`src/rtl/if_fetch_stage_if.sv`:
```
// Instruction-memory fetch channel: one request outstanding, ack may land in the request cycle.
interface if_fetch_stage_if #(
  parameter int unsigned ADDR_W  = 32,
  parameter int unsigned INSTR_W = 32
);
  logic               req;
  logic [ADDR_W-1:0]  addr;
  logic               ack;
  logic [INSTR_W-1:0] rdata;

  modport master (output req, output addr, input ack, input rdata);
  modport slave  (input req, input addr, output ack, output rdata);
endinterface

```
`src/rtl/if_fetch_stage.sv`:
```
// Instruction-fetch stage with IF/ID register, branch redirect, freeze skid buffer.
// Define IF_PERF_CNT_EN to add the fetch_count / stall_count performance outputs.
module if_fetch_stage #(
  parameter int unsigned        ADDR_W    = 32,
  parameter int unsigned        INSTR_W   = 32,
  parameter logic [ADDR_W-1:0]  RESET_PC  = '0,
  parameter logic [INSTR_W-1:0] NOP_INSTR = '0
) (
  input  logic                clk,
  input  logic                rst,
  input  logic                freeze,
  input  logic                branch_taken,
  input  logic [ADDR_W-1:0]   branch_addr,
  if_fetch_stage_if.master    imem,
  output logic [ADDR_W-1:0]   PC,
  output logic [INSTR_W-1:0]  instruction_out,
  output logic                valid_out
`ifdef IF_PERF_CNT_EN
  ,
  output logic [31:0]         fetch_count,
  output logic [31:0]         stall_count
`endif
);

  typedef enum logic [1:0] {IDLE, FETCH, DRAIN, HOLD} state_t;

  typedef struct packed {
    logic [ADDR_W-1:0]  pc;
    logic [INSTR_W-1:0] instr;
  } entry_t;

  state_t             state;
  logic               req_q;
  logic [ADDR_W-1:0]  pc;
  logic [ADDR_W-1:0]  fetch_addr;
  logic [ADDR_W-1:0]  seq_addr_c;
  entry_t             skid;
  logic               accept_c;
  logic               ifid_hold_c;
  logic               ifid_load_mem_c;
  logic               ifid_load_buf_c;

  assign imem.req   = req_q;
  assign imem.addr  = fetch_addr;
  assign seq_addr_c = fetch_addr + ADDR_W'(4);
  // A returned instruction is kept (IF/ID or skid) only in FETCH without a redirect.
  assign accept_c   = (state == FETCH) && imem.ack && !branch_taken;

  // IF/ID update selection: branch flush beats freeze, freeze beats any load.
  always_comb begin
    ifid_hold_c     = 1'b0;
    ifid_load_mem_c = 1'b0;
    ifid_load_buf_c = 1'b0;
    if (!branch_taken) begin
      if (freeze)
        ifid_hold_c = 1'b1;
      else if (accept_c)
        ifid_load_mem_c = 1'b1;
      else if (state == HOLD)
        ifid_load_buf_c = 1'b1;
    end
  end

  // Fetch control: state, request, pc, fetch address and skid buffer.
  always_ff @(posedge clk or negedge rst) begin
    if (!rst) begin
      state      <= IDLE;
      req_q      <= 1'b0;
      pc         <= RESET_PC;
      fetch_addr <= RESET_PC;
      skid       <= '0;
    end else begin
      case (state)
        IDLE: begin
          state <= FETCH;
          req_q <= 1'b1;
          if (branch_taken) begin
            pc         <= branch_addr;
            fetch_addr <= branch_addr;
          end else begin
            fetch_addr <= pc;
          end
        end
        FETCH: begin
          if (branch_taken) begin
            pc <= branch_addr;
            if (imem.ack)
              fetch_addr <= branch_addr;
            else
              state <= DRAIN;
          end else if (imem.ack) begin
            pc <= seq_addr_c;
            if (freeze) begin
              skid  <= '{pc: seq_addr_c, instr: imem.rdata};
              state <= HOLD;
              req_q <= 1'b0;
            end else begin
              fetch_addr <= seq_addr_c;
            end
          end
        end
        DRAIN: begin
          // The abandoned request must complete before the redirected fetch starts.
          if (branch_taken) begin
            pc <= branch_addr;
            if (imem.ack) begin
              fetch_addr <= branch_addr;
              state      <= FETCH;
            end
          end else if (imem.ack) begin
            fetch_addr <= pc;
            state      <= FETCH;
          end
        end
        HOLD: begin
          if (branch_taken) begin
            skid       <= '0;
            pc         <= branch_addr;
            fetch_addr <= branch_addr;
            state      <= FETCH;
            req_q      <= 1'b1;
          end else if (!freeze) begin
            fetch_addr <= pc;
            state      <= FETCH;
            req_q      <= 1'b1;
          end
        end
        default: begin
          state <= IDLE;
          req_q <= 1'b0;
        end
      endcase
    end
  end

  // IF/ID pipeline register; anything not loaded or held becomes a bubble.
  always_ff @(posedge clk or negedge rst) begin
    if (!rst) begin
      PC              <= '0;
      instruction_out <= NOP_INSTR;
      valid_out       <= 1'b0;
    end else if (ifid_hold_c) begin
      PC              <= PC;
      instruction_out <= instruction_out;
      valid_out       <= valid_out;
    end else if (ifid_load_mem_c) begin
      PC              <= seq_addr_c;
      instruction_out <= imem.rdata;
      valid_out       <= 1'b1;
    end else if (ifid_load_buf_c) begin
      PC              <= skid.pc;
      instruction_out <= skid.instr;
      valid_out       <= 1'b1;
    end else begin
      PC              <= '0;
      instruction_out <= NOP_INSTR;
      valid_out       <= 1'b0;
    end
  end

`ifdef IF_PERF_CNT_EN
  // Wrapping event counters: kept fetches and frozen (non-redirect) cycles.
  always_ff @(posedge clk or negedge rst) begin
    if (!rst) begin
      fetch_count <= '0;
      stall_count <= '0;
    end else begin
      if (accept_c)
        fetch_count <= fetch_count + 32'd1;
      if (freeze && !branch_taken)
        stall_count <= stall_count + 32'd1;
    end
  end
`endif

endmodule

```
`src/flat_wrapper.sv`:
```
// flat-port wrapper written by rule: the top's interface ports become plain ports
module if_fetch_stage_flat 
#(
  parameter int unsigned        ADDR_W    = 32,
  parameter int unsigned        INSTR_W   = 32,
  parameter logic [ADDR_W-1:0]  RESET_PC  = '0,
  parameter logic [INSTR_W-1:0] NOP_INSTR = '0
)
  (clk, rst, freeze, branch_taken, branch_addr, PC, instruction_out, valid_out, imem_req, imem_addr, imem_ack, imem_rdata);
  if_fetch_stage_if #(.ADDR_W(ADDR_W), .INSTR_W(INSTR_W)) imem_i ();
  input  logic clk;
  input  logic rst;
  input  logic freeze;
  input  logic branch_taken;
  input  logic [ADDR_W-1:0] branch_addr;
  output logic [ADDR_W-1:0] PC;
  output logic [INSTR_W-1:0] instruction_out;
  output logic valid_out;
  output wire logic [$bits(imem_i.req)-1:0] imem_req;
  output wire logic [$bits(imem_i.addr)-1:0] imem_addr;
  input wire logic [$bits(imem_i.ack)-1:0] imem_ack;
  input wire logic [$bits(imem_i.rdata)-1:0] imem_rdata;
  assign imem_req = imem_i.req;
  assign imem_addr = imem_i.addr;
  assign imem_i.ack = imem_ack;
  assign imem_i.rdata = imem_rdata;
  if_fetch_stage #(.ADDR_W(ADDR_W), .INSTR_W(INSTR_W), .RESET_PC(RESET_PC), .NOP_INSTR(NOP_INSTR)) u_core (.clk(clk), .rst(rst), .freeze(freeze), .branch_taken(branch_taken), .branch_addr(branch_addr), .imem(imem_i), .PC(PC), .instruction_out(instruction_out), .valid_out(valid_out));
endmodule
```
`config.mk`:
```
export PLATFORM = asap7
export DESIGN_NAME = if_fetch_stage_flat
export DESIGN_NICKNAME = d
export VERILOG_FILES = /design/src/rtl/if_fetch_stage_if.sv /design/src/rtl/if_fetch_stage.sv /design/src/flat_wrapper.sv
export SDC_FILE = /design/constraint.sdc
export NUM_CORES = 1
export LEC_CHECK = 0
export BUFFER_PORTS_ARGS = -buffer_cell BUFx2_ASAP7_75t_R
export CAP_MARGIN = 10
export CORE_AREA = 2 2 22 22.2
export CORNER = BC
export DETAILED_ROUTE_END_ITERATION = 8
export DIE_AREA = 0 0 24 24.2
export GPL_TIMING_DRIVEN = 0
export PLACE_DENSITY = 0.68
export SYNTH_ARGS = -nofsm -noshare
export SYNTH_HDL_FRONTEND = slang
export SYNTH_SLANG_ARGS = --single-unit
```
`constraint.sdc`:
```
# times in ps, capacitances in fF
create_clock -name clk -period 510 [get_ports clk]
set_input_delay 51 -clock clk [delete_from_list [all_inputs] [get_ports clk]]
set_output_delay 51 -clock clk [all_outputs]
set_load 2 [all_outputs]
```
==> metrics.md, run 1 <==
| Metric | Value |
|---|---|
| Leak Pwr | `88.48 nW` |
| Biggest area consumer among synthesized cells | `DFFASRHQNx1` |
| Run status | `finished, final reports clean` |
| Layout Area Growth over Synthesis | `22.04%` |
| Number of I/O port buffers | `165` |
| Number of vias after detailed routing | `13400` |
| Endpoint of the most critical register-to-register path | `u_core.pc[6]` |
| Iter 0 DRT Violations | `491` |
| Worst hold path type | `input port to async pin` |
| Overall die area | `580.8 um^2` |
| Core Rows | `74` |
| Cell types with the largest area share after synthesis | `DFFASRHQNx1, INVx1, AO32x1` |
| Num CTS Buffers | `17` |
| Net total in the final layout | `1579` |
| Worst Tran Pin Value | `130.4 ps` |
| Post-CTS sizing | `0` |
| # setup viols final | `0` |
| Routed len/inst | `2.945 um` |
| ANT nets after route | `0` |
| Final worst path period share | `52.25%` |
| Chain of cells forming the critical path | `INVx1, AND3x1, NAND2x1, NAND2x1, BUFx2, BUFx2, AO22x1` |
| Worst reg2reg startpoint | `u_core.state[0]` |
| Share of final-layout standard cells stronger than drive strength 1 | `32.52%` |
| VDD IR-drop max | `3333 uV` |
| Arr. time, crit path | `316 ps` |
| Kind of capture point of the worst setup path | `register` |
| Number of fillers in the final layout | `2043` |
| Async set-or-reset flop fraction in the synthesized netlist | `100.0%` |
| Non-Filler Instances | `1670` |
| Wire length of the first global-routing pass | `7101 um` |
| Worst-case clock skew | `5.067 ps` |
| GP Congestion | `0.6285` |
| Number of storage elements in the synthesis netlist | `196` |
| H-tree depth | `4` |
| Total Negative Setup Slacks | `0 ps` |
| CTS root buffer | `BUFx4` |
| Post-placement setup slack | `250.8 ps` |
| Pin count of the biggest net entering global routing | `63` |
| Delay of the slowest cell on the worst path | `57 ps` |
| Via count of the first global-routing pass | `11380` |
| Die width | `24 um` |
| Buffering stage count on the worst path with inverters included | `3` |
| Core outline area | `398.1 um^2` |
| Worst r2r path cells | `7` |
| DRC viols | `0` |
| Sequential cell area fraction in the yosys report | `47.13%` |
| Slack of the critical path | `243.5 ps` |
| Max Fanout on Critical Path | `10` |
| Aggregate routed wire length | `4918 um` |
| CTS tree | `built` |
| DRT Pass-1 Iters | `6` |
| Effective utilization at floorplan | `39.60%` |
| Total congestion overflow | `0` |
| Clock transition at path regs | `16 ps` |
| Flip-flop cell with the highest count after synthesis | `DFFASRHQNx1` |
| Endpoints failing hold | `0` |
| Crit. path cell count | `7` |
| # placed instances | `1604` |
| Diode count | `0` |
| Syn Inst Count | `1093` |
| Max-cap check violation count | `0` |
| IO Pins | `167` |
| Critical path data required time | `560 ps` |
| Clock tree buffer depth | `2` |
| Pins over their slew limit | `0` |
| Area fraction of the dominant cell type after synthesis | `47.13%` |
| Synth cell types | `39` |
| Die boundary height | `24.20 um` |
| Fmax | `3752 MHz` |
| Cell area after synthesis | `157.6 um^2` |
| Syn_area_per_cell | `0.1442 um^2` |
| GRT Overall Usage | `9.873%` |
| Via/cell ratio | `8.021` |
| Slew headroom | `59.25%` |
| Sinks on Clock Net | `196` |
| Setup repair after global routing missed its margin | `false` |
| Number of synthesis warnings | `1` |
| Worst reg2reg setup slack | `244 ps` |
| Insertion delay to the later sink of the worst-skew pair | `67 ps` |
| Crit-path leading delay family | `buffers and inverters` |
| Post-route minimum period | `266.5 ps` |
| Worst setup path category | `register to register` |
| CP max stage cell | `DFFASRHQNx1` |
| Crit path launch type | `register` |
| Power density cells | `9430 mW/mm^2` |
| DPL Wire Length | `3724 um` |
-- metrics by stage --
step / hold WS [ps] / util (%) / power, mW / area, um^2
final: 2.868 / 48.32 / 1.814 / 192.4
after global routing: 0.1728 / 48.32 / 1.870 / 192.4
after CTS: 0.6078 / 48.30 / 1.815 / 192.3
after detailed placement: 37.92 / 46.09 / 1.327 / 183.5
after global placement: 37.95 / 45.84 / 1.321 / 182.5
after floorplan: 34.10 / - / 1.151 / 166.2
-- worst max path at each step --
stage	end	startpoint	slack, ps
after floorplan	u_core.imem.addr[27]	u_core.imem.addr[2]	274
after global placement	u_core.pc[0]	rst	194
after detailed placement	u_core.pc[10]	imem_ack	251
after CTS	u_core.pc[10]	u_core.state[0]	247
after global routing	u_core.pc[6]	u_core.state[0]	237
final	u_core.pc[6]	u_core.state[0]	244
-- state kept, by name, summed over array words and instances (netlist names) --
signal and flops:
u_core.PC 32, u_core.imem.addr 32, u_core.imem.req 1, u_core.instruction_out 32, u_core.pc 32, u_core.skid 64, u_core.state 2, u_core.valid_out 1
-- cells in the final DEF, fill, tap and decap left out, types with 3 or more instances in the layout --
cell type,count
BUFx2,289
INVx1,199
DFFASRHQNx1,196
TIEHIx1,196
AO32x1,73
AO21x1,60
AND3x1,59
AO221x1,49
NAND2x1,45
OR3x1,37
OA21x2,31
AO222x2,30
AND2x2,27
OA211x2,24
NOR2x1,22
AO22x1,21
XNOR2x2,21
AOI21x1,17
OR2x2,16
BUFx10,16
OR4x1,13
OAI21x1,9
OAI22x1,8
AND4x1,6
OR5x1,5
NOR3x1,4
AOI22x1,4
OA22x2,4
OA222x2,4
OA33x2,3
CKINVDCx6p67,3
INVx4,3
INVx5,3
BUFx12,3
BUFx16f,3
-- cell usage after synthesis (27+ instances only) --
cell         number
AO32x1           73
AO21x1           60
BUFx2            90
OA21x2           31
INVx1           199
AO221x1          49
AO222x2          30
OR3x1            37
AND3x1           59
DFFASRHQNx1     196
AND2x2           27
NAND2x1          45
-- where the power goes --
| group | internal [mW] | switching (mW) | total, mW |
|---|---|---|---|
| Combinational | 0.298 | 0.381 | 0.679 |
| Sequential | 0.583 | 0.0649 | 0.648 |
| Clock | 0.244 | 0.243 | 0.487 |
-- layout make-up --
class                      count  area, um^2  area share (%)
multi-input combinational    602       67.51           35.09
inverter                     200       8.763           4.555
tie                          196       8.573           4.456
tap                          148       4.316           2.243
clock inverter                11       2.260           1.175
timing repair buffer         203       15.57           8.094
sequential                   196       74.30           38.62
clock buffer                  20       4.068           2.114
buffer                        94       7.028           3.653
-- cell families (layout without fill, tap and decap cells) --
| group | after synthesis | count (layout) | synth area share, % |
|---|---|---|---|
| compound gates | 341 | 341 | 26.75 |
| xor+xnor | 23 | 23 | 2.349 |
| buf+inv | 294 | 528 | 10.02 |
| flops | 196 | 196 | 47.13 |
| other cells | 1 | 196 | 0.02775 |
| simple gates | 238 | 238 | 13.73 |
-- metal layers --
layer	wire (um)	global-route usage [%]	vias to the layer above	share of wire (%)
M7	0	0	-	0
M6	5	0	0	0.10
M5	144	2.334	6	2.9
M4	703	3.734	123	14
M3	2405	20.15	1208	49
M2	1658	21.92	7506	34
M1	-	-	4552	-
-- repair_timing --
action                                 4_1_cts  5_1_grt
hold buffers                                34        1
setup buffers                                0        0
endpoints found under the hold margin       75        1
Note: power is estimated with default switching activity, not from simulation.
==> run 2: changes to the inputs <==
Settings changed: PLACE_DENSITY 0.68 to 0.7.
Clock period 510 ps to 225 ps, I/O delays scaled along.
==> metrics.md, run 2 (synthesized netlist as in run 1, its figures left out) <==
| Metric | Value |
|---|---|
| GRT Overall Usage | `10.16% (+0.28 points)` |
| Aggregate routed wire length | `5064 um (+3.0%)` |
| Final worst path period share | `110.1% (+58 points)` |
| Diode count | `0 (unchanged)` |
| Max-cap check violation count | `0 (unchanged)` |
| Number of I/O port buffers | `165 (unchanged)` |
| Kind of capture point of the worst setup path | `register` |
| Overall die area | `580.8 um^2 (unchanged)` |
| IO Pins | `167 (unchanged)` |
| Commonest non-fill, non-tap cells in the layout | `BUFx2, INVx1, DFFASRHQNx1, TIEHIx1, AO32x1` |
| DPL Wire Length | `3658 um (-1.8%)` |
| # setup viols final | `56 (+56)` |
| Pin count of the biggest net entering global routing | `75 (+19%)` |
| M3 Resource Use GR | `20.50% (+0.35 points)` |
| Arr. time, crit path | `300 ps (-17 ps)` |
| Part of the total power dissipated in combinational logic | `40.6% (+3.2 points)` |
| Via count of the first global-routing pass | `12620 (+11%)` |
| Clock transition at path regs | `15 ps (about the same)` |
| Pins over their slew limit | `0 (unchanged)` |
| Power density cells | `20210 mW/mm^2 (+110%)` |
| Run status | `finished with violations` |
| Clock share of power | `24.7% (-2.2 points)` |
| Endpoints failing hold | `0 (unchanged)` |
| Global-route track usage on M2 | `22.65% (+0.73 points)` |
| Core outline area | `398.1 um^2 (unchanged)` |
| Worst Tran Pin Value | `218.9 ps (+88.49 ps)` |
| Max Fanout on Critical Path | `6 (-4)` |
| Worst hold path type | `input port to register` |
| Power after layout | `4.195 mW (+130%)` |
| CTS root buffer | `BUFx4` |
| Layout Area Growth over Synthesis | `31.67%` |
| Critical path data required time | `277 ps (-283 ps)` |
| Global-route track usage on M4 | `4.023% (+0.29 points)` |
| Total congestion overflow | `0 (unchanged)` |
| Insertion delay to the later sink of the worst-skew pair | `68 ps (about the same)` |
| Setup repair after global routing missed its margin | `true` |
| Num CTS Buffers | `17 (unchanged)` |
| Busiest layer in global routing | `M2` |
| ANT nets after route | `0 (unchanged)` |
| CTS tree | `built` |
| GP Congestion | `0.6320 (+0.56%)` |
| Die width | `24 um (unchanged)` |
| Failing checks | `setup timing` |
| Worst-case clock skew | `6.484 ps (+1.417 ps)` |
| Net total in the final layout | `1765 (+12%)` |
| H-tree depth | `4 (unchanged)` |
| VDD IR-drop max | `6872 uV (+110%)` |
| Slew headroom | `31.60% (-28 points)` |
| Slack of the critical path | `-22.82 ps (-266.3 ps)` |
| Die boundary height | `24.20 um (unchanged)` |
| Leak Pwr | `100.7 nW (+14%)` |
| DRT Pass-1 Iters | `4 (-2)` |
| Wire length of the first global-routing pass | `7404 um (+4.3%)` |
| Share of final-layout standard cells stronger than drive strength 1 | `40.75% (+8.2 points)` |
| Utilization of the core after routing | `52.14% (+3.8 points)` |
| Iter 0 DRT Violations | `473 (-3.7%)` |
| Via/cell ratio | `7.704 (-3.9%)` |
| Internal | `2.587 mW (+130%)` |
| Sinks on Clock Net | `196 (unchanged)` |
| Net Switching | `1.607 mW (+130%)` |
| Number of vias after detailed routing | `14300 (+6.7%)` |
| Routed len/inst | `2.728 um (-7.4%)` |
| Non-Filler Instances | `1856 (+11%)` |
| Commonest non-fill, non-tap cell in the layout | `BUFx2` |
| Effective utilization at floorplan | `39.60% (unchanged)` |
| Sequential group share of total power | `34.7% (-1.0 points)` |
| Fmax | `4035 MHz (+7.5%)` |
| Crit path launch type | `register` |
| Post-route minimum period | `247.8 ps (-18.67 ps)` |
| # placed instances | `1603 (-0.062%)` |
| DRC viols | `0 (unchanged)` |
| Number of fillers in the final layout | `2001 (-2.1%)` |
| Core Rows | `74 (unchanged)` |
| Worst setup path category | `register to register` |
| Clock tree buffer depth | `2 (unchanged)` |
| Switching Share | `38.32% (+0.35 points)` |
| Reg with most FFs | `u_core.skid` |
| Max FFs per register | `64 (unchanged)` |
| Hold Slack | `2.426 ps (-0.4425 ps)` |
-- run 2: worst paths after layout --
kind / from / end / slack, ps / cells past startpoint
setup / recovery: u_core.imem.addr[9] / u_core.imem.addr[18] / -23 / 9
hold / removal: branch_addr[8] / u_core.pc[8] / 2 / 4
setup reg to reg: u_core.imem.addr[9] / u_core.imem.addr[18] / -23 / 9
hold reg to reg: u_core.skid[33] / u_core.skid[33] / 38 / 1
max in group asynchronous: rst / u_core.imem.addr[3] / 129 / 5
min in group asynchronous: rst / u_core.skid[55] / 9 / 5
-- run 2: power by group through the flow --
stage	logic [mW]	clock network (mW)	registers [mW]
floorplan	1.14	0	1.47
global placement	1.49	0	1.50
detailed placement	1.51	0	1.49
CTS	1.62	1.04	1.46
global route	1.77	1.08	1.46
finish	1.70	1.04	1.45
-- run 2: per-stage QoR --
stage / setup slack (ps) / TNS, ps / instance area (um^2)
CTS: -22.60 / -373.5 / 204.1
detailed placement: -35.19 / -1273 / 183.3
floorplan: -9.670 / -60.14 / 166.3
global placement: -55.47 / -9541 / 182.7
global route: -23.11 / -646.3 / 207.6
finish: -22.82 / -596.6 / 207.6
-- run 2: worst max-delay path: stages, from the launching register on --
cell         delay (ps)
DFFASRHQNx1          52
OR5x1                41
OR3x1                25
BUFx6f               16
BUFx12f              14
BUFx6f               12
OA31x2               18
OA31x2               18
OA211x2              23
AOI21x1               9
-- run 2: cell type report --
| class | count | area (um^2) | area share, % |
|---|---|---|---|
| sequential | 196 | 74.30 | 35.80 |
| multi-input combinational | 602 | 68.41 | 32.96 |
| timing repair buffer | 390 | 30.09 | 14.50 |
| inverter | 200 | 8.792 | 4.236 |
| tie | 196 | 8.573 | 4.130 |
| buffer | 93 | 6.984 | 3.365 |
| tap | 148 | 4.316 | 2.079 |
| clock buffer | 19 | 3.514 | 1.693 |
| clock inverter | 12 | 2.581 | 1.243 |
-- run 2: what timing repair did --
item | CTS | global route
setup endpoints to repair | 147 | 85
hold endpoints to repair | 167 | 3
setup buffers | 17 | 29
hold buffers | 174 | 3
pin swaps | 18 | 44
gates resized for setup | 13 | 19
cloned | 0 | 0
-- run 2: routing by layer --
metal  wire [um]  up-vias
M5           149        0
M6             0        0
M1             -     4921
M4           800      146
M2          1675     7888
M7             0        -
M3          2439     1344
==> run 3: changes to the inputs <==
Settings changed: HOLD_SLACK_MARGIN set to 6.0, SKIP_LAST_GASP set to 1.
==> metrics.md, run 3 (synthesized netlist as in run 1, its figures left out) <==
| Metric | Value |
|---|---|
| Num CTS Buffers | `17 (unchanged)` |
| Arr. time, crit path | `298 ps (-2 ps)` |
| Part of the total power dissipated in combinational logic | `41.0% (+0.4 points)` |
| Clock share of power | `24.6% (about the same)` |
| Non-Filler Instances | `1903 (+2.5%)` |
| Total area of multi-input combinational cells | `68.41 um^2 (unchanged)` |
| Via count of the first global-routing pass | `12860 (+1.9%)` |
| Power density cells | `20000 mW/mm^2 (-1.0%)` |
| Setup repair after global routing missed its margin | `true` |
| M2 WL | `1661 um (-0.84%)` |
| Max FFs per register | `64 (unchanged)` |
| Max-cap check violation count | `0 (unchanged)` |
| Worst setup path category | `register to register` |
| GRT Overall Usage | `10.30% (+0.14 points)` |
| Worst hold path type | `input port to register` |
| CTS tree | `built` |
| Commonest non-fill, non-tap cells in the layout | `BUFx2, INVx1, DFFASRHQNx1, TIEHIx1, AO32x1` |
| Total length of routed M4 wires | `841 um (+5.1%)` |
| Register area | `74.30 um^2 (unchanged)` |
| Commonest non-fill, non-tap cell in the layout | `BUFx2` |
| Net total in the final layout | `1812 (+2.7%)` |
| Worst Tran Pin Value | `223.0 ps (+4.106 ps)` |
| Via/cell ratio | `7.632 (-0.94%)` |
| Reg with most FFs | `u_core.skid` |
| Core Rows | `74 (unchanged)` |
| Fmax | `4068 MHz (+0.82%)` |
| Slew headroom | `30.31% (-1.3 points)` |
| Pin count of the biggest net entering global routing | `75 (unchanged)` |
| Net Switching | `1.615 mW (+0.49%)` |
| Final worst path period share | `109.2% (-0.89 points)` |
| Aggregate routed wire length | `5134 um (+1.4%)` |
| Core outline area | `398.1 um^2 (unchanged)` |
| Wire length of the first global-routing pass | `7521 um (+1.6%)` |
| Hold Slack | `8.605 ps (+6.179 ps)` |
| Sequential group share of total power | `34.5% (-0.2 points)` |
| Critical path data required time | `277 ps (about the same)` |
| Pins over their slew limit | `0 (unchanged)` |
| VDD IR-drop max | `6849 uV (-0.35%)` |
| # setup viols final | `55 (-1.8%)` |
| Number of I/O port buffers | `165 (unchanged)` |
| Die width | `24 um (unchanged)` |
| # placed instances | `1603 (unchanged)` |
| Routed len/inst | `2.698 um (-1.1%)` |
| Endpoints failing hold | `0 (unchanged)` |
| Failing checks | `setup timing` |
| DRC viols | `0 (unchanged)` |
| Overall die area | `580.8 um^2 (unchanged)` |
| IO Pins | `167 (unchanged)` |
| Die boundary height | `24.20 um (unchanged)` |
| H-tree depth | `4 (unchanged)` |
| Total congestion overflow | `0 (unchanged)` |
| Number of fillers in the final layout | `1972 (-1.4%)` |
| Crit path launch type | `register` |
| Worst-case clock skew | `6.735 ps (+0.2514 ps)` |
| Diode count | `0 (unchanged)` |
| Leak Pwr | `102.7 nW (+2.0%)` |
| Share of final-layout standard cells stronger than drive strength 1 | `42.34% (+1.6 points)` |
| Number of vias after detailed routing | `14520 (+1.6%)` |
| DRT Pass-1 Iters | `4 (unchanged)` |
| Total Negative Setup Slacks | `-494.6 ps (+102.0 ps)` |
| Clock tree buffer depth | `2 (unchanged)` |
| Kind of capture point of the worst setup path | `register` |
| Post-route minimum period | `245.8 ps (-2.014 ps)` |
| GP Congestion | `0.6320 (unchanged)` |
| Effective utilization at floorplan | `39.60% (unchanged)` |
| Iter 0 DRT Violations | `453 (-4.2%)` |
| Insertion delay to the later sink of the worst-skew pair | `68 ps (about the same)` |
| Internal | `2.605 mW (+0.67%)` |
| M3 WL post-DR | `2483 um (+1.8%)` |
| ANT nets after route | `0 (unchanged)` |
| CTS root buffer | `BUFx4` |
| Max Fanout on Critical Path | `6 (unchanged)` |
| DPL Wire Length | `3658 um (unchanged)` |
| Sinks on Clock Net | `196 (unchanged)` |
| Placed cell area | `183.3 um^2 (unchanged)` |
| Slack of the critical path | `-20.81 ps (+2.014 ps)` |
| Layout Area Growth over Synthesis | `33.84%` |
| Cell area after layout | `211.0 um^2 (+1.7%)` |
| Switching Share | `38.27% (-0.043 points)` |
| Clock transition at path regs | `15 ps (about the same)` |
| Run status | `finished with violations` |
## run 3: changes by cell type in the layout (fill, tap and decap cells not counted), sizes merged
cell / change
BUF: +47
## run 3: timing repair
item | CTS | global route
pin swaps | 17 | 43
gates resized for setup | 12 | 20
endpoints found under the setup margin | 147 | 90
hold buffers | 223 | 1
hold endpoints to repair | 175 | 1
setup buffers | 17 | 29
## run 3: worst paths after layout
| path | slack, ps | end | from | cells after the start |
|---|---|---|---|---|
| max in group asynchronous | 128 | u_core.imem.addr[3] | rst | 5 |
| min in group asynchronous | 11 | u_core.skid[55] | rst | 5 |
| max | -21 | u_core.imem.addr[18] | u_core.imem.addr[9] | 9 |
| min reg2reg | 38 | u_core.skid[33] | u_core.skid[33] | 1 |
| max reg2reg | -21 | u_core.imem.addr[18] | u_core.imem.addr[9] | 9 |
| min | 9 | u_core.pc[10] | branch_addr[10] | 5 |
## run 3: critical path: stages, from the launching register on
cell and delay, ps:
DFFASRHQNx1 52, OR5x1 40, OR3x1 25, BUFx6f 16, BUFx12f 14, BUFx6f 13, OA31x2 18, OA31x2 18
OA211x2 23, AOI21x1 9
## run 3: cell type report
| type | count | share of cell area, % |
|---|---|---|
| Clock inverter | 12 | 1.223 |
| Tie cell | 196 | 4.063 |
| Timing Repair Buffer | 437 | 15.89 |
| Sequential cell | 196 | 35.22 |
| Buffer | 93 | 3.310 |
| Inverter | 200 | 4.167 |
| Multi-Input combinational cell | 602 | 32.42 |
| Tap cell | 148 | 2.045 |
| Clock buffer | 19 | 1.665 |
## run 3: power by group through the flow
stage                     clock, mW  sequential, mW  combinational [mW]
final                          1.04            1.45                1.73
after global routing           1.08            1.46                1.80
after CTS                      1.04            1.46                1.64
after detailed placement          0            1.49                1.51
after global placement            0            1.50                1.49
after floorplan                   0            1.47                1.14
## run 3: layer usage
| metal | global-route usage (%) | vias up | part of all wire (%) |
|---|---|---|---|
| M7 | 0 | - | 0 |
| M6 | 0 | 0 | 0 |
| M5 | 2.341 | 0 | 2.9 |
| M4 | 4.319 | 149 | 16 |
| M3 | 20.98 | 1401 | 48 |
| M2 | 22.58 | 7958 | 32 |
| M1 | - | 5015 | - |
## run 3: metrics by stage
| stage | power [mW] | setup WS [ps] | util [%] |
|---|---|---|---|
| floorplan | 2.610 | -9.670 | - |
| global placement | 2.988 | -55.47 | 45.88 |
| detailed placement | 3.003 | -35.19 | 46.05 |
| CTS | 4.151 | -22.60 | 52.15 |
| global route | 4.343 | -22.90 | 53.00 |
| finish | 4.220 | -20.81 | 53.00 |
